### config.mk
export PLATFORM = asap7
export DESIGN_NAME = writeback_regfile
export DESIGN_NICKNAME = d
export VERILOG_FILES = /design/src/rtl/writeback_regfile.sv
export SDC_FILE = /design/constraint.sdc
export NUM_CORES = 2
export LEC_CHECK = 0
export BUFFER_PORTS_ARGS = -buffer_cell BUFx2_ASAP7_75t_R
export CAP_MARGIN = 20
export CELL_PAD_IN_SITES_DETAIL_PLACEMENT = 1
export CELL_PAD_IN_SITES_GLOBAL_PLACEMENT = 1
export CORE_AREA = 1 1 73.1 73.3
export CORNER = TC
export CTS_BUF_LIST = BUFx2_ASAP7_75t_R
export DETAILED_ROUTE_END_ITERATION = 12
export DIE_AREA = 0 0 74.1 74.3
export GPL_ROUTABILITY_DRIVEN = 0
export PLACE_DENSITY_LB_ADDON = 0.3
export SLEW_MARGIN = 20
export SYNTH_ARGS = -nofsm -noshare
export SYNTH_HDL_FRONTEND = slang
export SYNTH_SLANG_ARGS = --single-unit
### constraint.sdc
# times in ps, capacitances in fF
create_clock -name clk -period 5120 [get_ports clk]
set_input_delay 512 -clock clk [delete_from_list [all_inputs] [get_ports clk]]
set_output_delay 512 -clock clk [all_outputs]
set_load 1 [all_outputs]
### src/rtl/writeback_regfile.sv
// Y86-64 write-back stage: W pipeline register, 15 x 64-bit architectural register file,
// two combinational decode read ports and a sticky processor status.
module writeback_regfile #(
    parameter logic [3:0]  RNONE = 4'hF,
    parameter int unsigned NREG  = 15
) (
    input  logic        clk,
    input  logic        rst,
    input  logic        W_stall,
    input  logic        W_bubble,
    input  logic [3:0]  m_stat,
    input  logic [3:0]  M_icode,
    input  logic [63:0] M_valE,
    input  logic [63:0] m_valM,
    input  logic [3:0]  M_dstE,
    input  logic [3:0]  M_dstM,
    input  logic [3:0]  d_srcA,
    input  logic [3:0]  d_srcB,
    output logic [63:0] d_rvalA,
    output logic [63:0] d_rvalB,
    output logic [3:0]  W_stat,
    output logic [3:0]  W_icode,
    output logic [63:0] W_valE,
    output logic [63:0] W_valM,
    output logic [3:0]  W_dstE,
    output logic [3:0]  W_dstM,
    output logic [3:0]  Stat,
    output logic        halted
);

    localparam logic [3:0] STAT_AOK  = 4'd1;
    localparam logic [3:0] ICODE_NOP = 4'd1;

    logic [63:0] regs_q [NREG];
    logic        halted_q;
    logic [3:0]  halt_stat_q;
    logic        write_en;

    // Only a healthy instruction commits; the faulting one is squashed here.
    assign write_en = (W_stat == STAT_AOK) && !halted_q;

    always_ff @(posedge clk or posedge rst) begin
        if (rst) begin
            W_stat  <= STAT_AOK;
            W_icode <= ICODE_NOP;
            W_valE  <= '0;
            W_valM  <= '0;
            W_dstE  <= RNONE;
            W_dstM  <= RNONE;
        end else if (halted_q) begin
            W_stat  <= W_stat;
        end else if (W_bubble) begin
            W_stat  <= STAT_AOK;
            W_icode <= ICODE_NOP;
            W_valE  <= '0;
            W_valM  <= '0;
            W_dstE  <= RNONE;
            W_dstM  <= RNONE;
        end else if (!W_stall) begin
            W_stat  <= m_stat;
            W_icode <= M_icode;
            W_valE  <= M_valE;
            W_valM  <= m_valM;
            W_dstE  <= M_dstE;
            W_dstM  <= M_dstM;
        end
    end

    // Port M is tested first so it wins a shared destination (popq %rsp).
    always_ff @(posedge clk or posedge rst) begin
        if (rst) begin
            for (int unsigned i = 0; i < NREG; i++) begin
                regs_q[i] <= '0;
            end
        end else if (write_en) begin
            for (int unsigned i = 0; i < NREG; i++) begin
                if (W_dstM != RNONE && W_dstM == 4'(i)) begin
                    regs_q[i] <= W_valM;
                end else if (W_dstE != RNONE && W_dstE == 4'(i)) begin
                    regs_q[i] <= W_valE;
                end
            end
        end
    end

    always_ff @(posedge clk or posedge rst) begin
        if (rst) begin
            halted_q    <= 1'b0;
            halt_stat_q <= STAT_AOK;
        end else if (!halted_q && W_stat != STAT_AOK) begin
            halted_q    <= 1'b1;
            halt_stat_q <= W_stat;
        end
    end

    // No internal bypass: a same-cycle write is seen by decode through W forwarding.
    always_comb begin
        d_rvalA = '0;
        d_rvalB = '0;
        if (d_srcA != RNONE && 32'(d_srcA) < NREG) begin
            d_rvalA = regs_q[d_srcA];
        end
        if (d_srcB != RNONE && 32'(d_srcB) < NREG) begin
            d_rvalB = regs_q[d_srcB];
        end
    end

    assign Stat   = halted_q ? halt_stat_q : W_stat;
    assign halted = halted_q;

endmodule

==> tab_implementation.tex <==
\begin{tabular}{lr}
\hline
Metric & Value \\
\hline
\multicolumn{2}{l}{\textbf{Clock network}} \\
\quad \# H-tree levels & 4 \\
\quad CTS buffer count & 220 \\
\quad Clock latency on the worst-skew pair & 190 ps \\
\quad TritonCTS clock tree & built \\
\quad Post-CTS Resized & 0 \\
\quad Number of hold buffers added after CTS & 0 \\
\quad Post-CTS setup repair buffer count & 0 \\
\quad CTS Root Buffer Type & BUFx2\_ASAP7\_75t\_R \\
\quad Worst-case clock buffer depth & 4 \\
\quad Number of sinks on the clock net & 1109 \\
\quad Reg clk slew, reported paths & 27 ps \\
\multicolumn{2}{l}{\textbf{Place}} \\
\quad Number of instances in the placed design & 10159 \\
\quad Worst-case setup slack after placement & 3587 ps \\
\quad Input/output buffers & 432 \\
\quad Detail Placement HPWL & 34.97 mm \\
\quad Instance area at placement & 0.001330 mm² \\
\multicolumn{2}{l}{\textbf{Timing}} \\
\quad Max Clock Freq & 0.6163 GHz \\
\quad Aggregate negative setup slack & 0 ps \\
\quad Worst slew margin & -0.6449 \\
\quad Final Cycle Share & 0.3169 \\
\quad Setup WS post-layout & 3498 ps \\
\quad Final setup violation count & 0 \\
\quad Post-layout min period & 1622 ps \\
\quad Number of slew-limit violations in the final report & 61 \\
\quad Worst hold slack & 55.79 ps \\
\quad Clock skew after layout & 26.82 ps \\
\quad Count of endpoints failing hold in the final timing report & 0 \\
\quad RSZ-0062 raised after global routing & no \\
\quad Worst Tran Pin Value & 526.4 ps \\
\multicolumn{2}{l}{\textbf{Global route}} \\
\quad Wire length of the first global-routing pass & 78.32 mm \\
\quad Via count of the first global-routing pass & 94846 \\
\quad Total global-route track usage & 0.1238 \\
\quad Total gr overflow & 0 \\
\quad Largest net degree at the start of global routing & 127 \\
\multicolumn{2}{l}{\textbf{Worst hold path}} \\
\quad Hold Path Class & register to register \\
\multicolumn{2}{l}{\textbf{Yosys}} \\
\quad Library cell occupying the most area in the post-synthesis netlist & DFFASRHQNx1\_ASAP7\_75t\_R \\
\quad Count of different cell masters after synthesis & 30 \\
\quad Cell types with the largest area share after synthesis & DFFASRHQNx1\_ASAP7\_75t\_R (33\%), OA31x2\_ASAP7\_75t\_R (11\%), OA211x2\_ASAP7\_75t\_R (8.1\%), OAI22x1\_ASAP7\_75t\_R (7.9\%), BUFx2\_ASAP7\_75t\_R (6.6\%) \\
\quad Post-synthesis sequential element count & 1109 \\
\quad Seq/Total Area, Yosys & 0.3253 \\
\quad Syn Inst Count & 8861 \\
\quad Avg Inst Size Synth & 0.1459 µm² \\
\quad Synthesized area & 0.001292 mm² \\
\quad Fraction of post-synthesis cell area in the top cell type by area & 0.3253 \\
\quad Number of warning messages in the yosys log & 1 \\
\multicolumn{2}{l}{\textbf{Finish}} \\
\quad Area Overhead vs Synth & 5.680\% \\
\quad Ratio of cells with drive above 1 in the final layout & 0.3602 \\
\quad Finished Cell Area & 0.001366 mm² \\
\quad Fin cells & 10565 \\
\quad Diode insertion count for antenna repair & 0 \\
\quad \# nets final & 9758 \\
\quad Final core occ & 0.2630 \\
\multicolumn{2}{l}{\textbf{Die}} \\
\quad Initial standard-cell utilization of the core & 0.2489 \\
\quad Core area & 0.005193 mm² \\
\quad Die footprint & 0.005506 mm² \\
\quad Overall die width & 74.10 µm \\
\quad \# IOs & 433 \\
\quad Floorplan die height & 74.30 µm \\
\quad Row Count & 267 \\
\multicolumn{2}{l}{\textbf{Setup path}} \\
\quad Startpoint type of the worst setup path & input pin \\
\quad Largest driver fanout on the critical path & 78 \\
\quad Capture point of the critical path & d\_rvalA[56] \\
\quad Number of cells on the worst reg-to-reg path & 6 \\
\quad End of the worst register-to-register path & regs\_q[664]\$\_DFFE\_PP0P\_ \\
\quad Critical path origin & d\_srcA[0] \\
\quad Setup crit end kind & output pin \\
\quad Launch point of the worst reg-to-reg path & halted\$\_DFFE\_PP0P\_ \\
\quad Data arrival, critical path & 1110 ps \\
\quad WS Path Type & input pin to output pin \\
\quad Worst R2R Setup Slack & 4358 ps \\
\quad Required time of the critical path & 4608 ps \\
\multicolumn{2}{l}{\textbf{Detailed routing}} \\
\quad Number of remaining DRC errors & 0 \\
\quad M2 layer wirelength in the final routing & 21.50 mm \\
\quad Antenna viol nets, final & 0 \\
\quad Vias & 114681 \\
\quad M3 wire length & 28.33 mm \\
\quad M4 wirelength from detailed routing & 7.838 mm \\
\quad First-pass iteration count of the detailed router & 5 \\
\quad Detail-routed net length per standard cell & 5.686 µm \\
\quad Count of routing violations after the opening detailed-route iteration & 3097 \\
\quad Detail-routed via count per cell & 10.85 \\
\quad Total Wirelength & 60.08 mm \\
\multicolumn{2}{l}{\textbf{Run status}} \\
\quad Status & finished, violations left \\
\quad Violated checks & slew limit \\
\multicolumn{2}{l}{\textbf{Power and ir drop}} \\
\quad Total Power Consumption & 562.7 µW \\
\quad Cell leakage power & 962.8 nW \\
\quad Worst IR Drop VDD & 0.1784 mV \\
\quad Power per cell area & 411.9 mW/mm² \\
\multicolumn{2}{l}{\textbf{Flow run}} \\
\quad MaxCap Viol Count & 0 \\
\hline
\end{tabular}
cells in the mapped netlist:
master                   number
AND4x1_ASAP7_75t_R            9
BUFx2_ASAP7_75t_R          1171
OR4x1_ASAP7_75t_R           520
AND4x2_ASAP7_75t_R            1
OR3x1_ASAP7_75t_R           151
BUFx3_ASAP7_75t_R           104
INVx2_ASAP7_75t_R             2
OA21x2_ASAP7_75t_R          275
AOI21x1_ASAP7_75t_R           7
OAI22x1_ASAP7_75t_R         704
AND3x1_ASAP7_75t_R          271
AND2x2_ASAP7_75t_R            8
NAND2x1_ASAP7_75t_R         907
AO211x2_ASAP7_75t_R         130
BUFx6f_ASAP7_75t_R           13
NOR2x1_ASAP7_75t_R            7
OA22x2_ASAP7_75t_R          192
DFFASRHQNx1_ASAP7_75t_R    1109
AO31x2_ASAP7_75t_R          256
OAI21x1_ASAP7_75t_R           1
BUFx4f_ASAP7_75t_R           12
AO32x1_ASAP7_75t_R          256
AND5x1_ASAP7_75t_R          256
AO21x2_ASAP7_75t_R            2
OR2x2_ASAP7_75t_R             6
TIEHIx1_ASAP7_75t_R           1
OA31x2_ASAP7_75t_R          640
INVx1_ASAP7_75t_R           814
OA211x2_ASAP7_75t_R         896
AO21x1_ASAP7_75t_R          140
routing by layer:
layer,vias to the layer above,GRT usage,share of wire
M3,10610,0.2495,0.47
M2,68651,0.2761,0.36
M1,34076,-,-
M5,13,0.03083,0.040
M6,5,0,0.000050
M7,-,0.0003379,0.00037
M4,1326,0.04762,0.13
worst min-delay path by stage:
stage,end,start,depth (start not counted)
after floorplan,regs_q[128]$_DFFE_PP0P_,regs_q[128]$_DFFE_PP0P_,1
after global placement,regs_q[163]$_DFFE_PP0P_,regs_q[163]$_DFFE_PP0P_,1
after detailed placement,regs_q[164]$_DFFE_PP0P_,regs_q[164]$_DFFE_PP0P_,1
after CTS,regs_q[700]$_DFFE_PP0P_,regs_q[700]$_DFFE_PP0P_,1
after global routing,regs_q[693]$_DFFE_PP0P_,regs_q[693]$_DFFE_PP0P_,1
final,regs_q[693]$_DFFE_PP0P_,regs_q[693]$_DFFE_PP0P_,1
where the power goes:
part	switching (mW)	internal, mW	total, mW
registers	0.0277	0.159	0.186
clock network	0.113	0.0632	0.176
logic	0.140	0.0601	0.201
cell usage in the layout (no fill, tap or decap), types with 19 or more instances in the layout:
| cell type | Yosys | layout |
|---|---|---|
| BUFx3_ASAP7_75t_R | 104 | 165 |
| AND3x1_ASAP7_75t_R | 271 | 271 |
| OR4x1_ASAP7_75t_R | 520 | 520 |
| AO32x1_ASAP7_75t_R | 256 | 256 |
| INVx1_ASAP7_75t_R | 814 | 802 |
| BUFx6f_ASAP7_75t_R | 13 | 66 |
| AO211x2_ASAP7_75t_R | 130 | 130 |
| BUFx2_ASAP7_75t_R | 1171 | 736 |
| BUFx24_ASAP7_75t_R | 0 | 19 |
| OAI22x1_ASAP7_75t_R | 704 | 704 |
| AO21x1_ASAP7_75t_R | 140 | 137 |
| OA31x2_ASAP7_75t_R | 640 | 640 |
| DFFASRHQNx1_ASAP7_75t_R | 1109 | 1109 |
| INVx2_ASAP7_75t_R | 2 | 67 |
| OR3x1_ASAP7_75t_R | 151 | 151 |
| OA21x2_ASAP7_75t_R | 275 | 275 |
| NAND2x1_ASAP7_75t_R | 907 | 907 |
| TIEHIx1_ASAP7_75t_R | 1 | 1109 |
| OA22x2_ASAP7_75t_R | 192 | 192 |
| OA211x2_ASAP7_75t_R | 896 | 896 |
| AND5x1_ASAP7_75t_R | 256 | 256 |
| AO31x2_ASAP7_75t_R | 256 | 256 |
state kept, by name, summed over array words and instances (netlist names):
name	cells
W_dstE	4
halted	1
W_dstM	4
W_icode	4
regs_q	960
halt_stat_q	4
W_valE	64
W_stat	4
W_valM	64
layout make-up:
cell class                      count  area [µm²]
Clock buffer                      310       22.60
Clock inverter                     72       4.359
Fill cell                       25322        3827
Inverter                          816       36.28
Multi-Input combinational cell   5635       738.6
Sequential cell                  1109       420.4
Tap cell                          803       23.42
Tie cell                         1109       48.51
Timing Repair Buffer              711       71.73
logic make-up (layout without fill, tap and decap cells):
group	count (synthesis)	count (layout)	share of synthesized area
other cells	1	1109	0.00003384
simple gates	2136	2136	0.1563
flops	1109	1109	0.3253
buf+inv	2116	1909	0.1033
compound gates	3499	3499	0.4151
worst max-delay path, stage by stage:
cell and delay (ps):
BUFx6f_ASAP7_75t_R 21, INVx4_ASAP7_75t_R 70, BUFx3_ASAP7_75t_R 83, BUFx10_ASAP7_75t_R 55, BUFx24_ASAP7_75t_R 28, OA211x2_ASAP7_75t_R 113
OR3x1_ASAP7_75t_R 35, AO211x2_ASAP7_75t_R 31, BUFx2_ASAP7_75t_R 24
No activity file was read; power rests on OpenSTA's default activity.
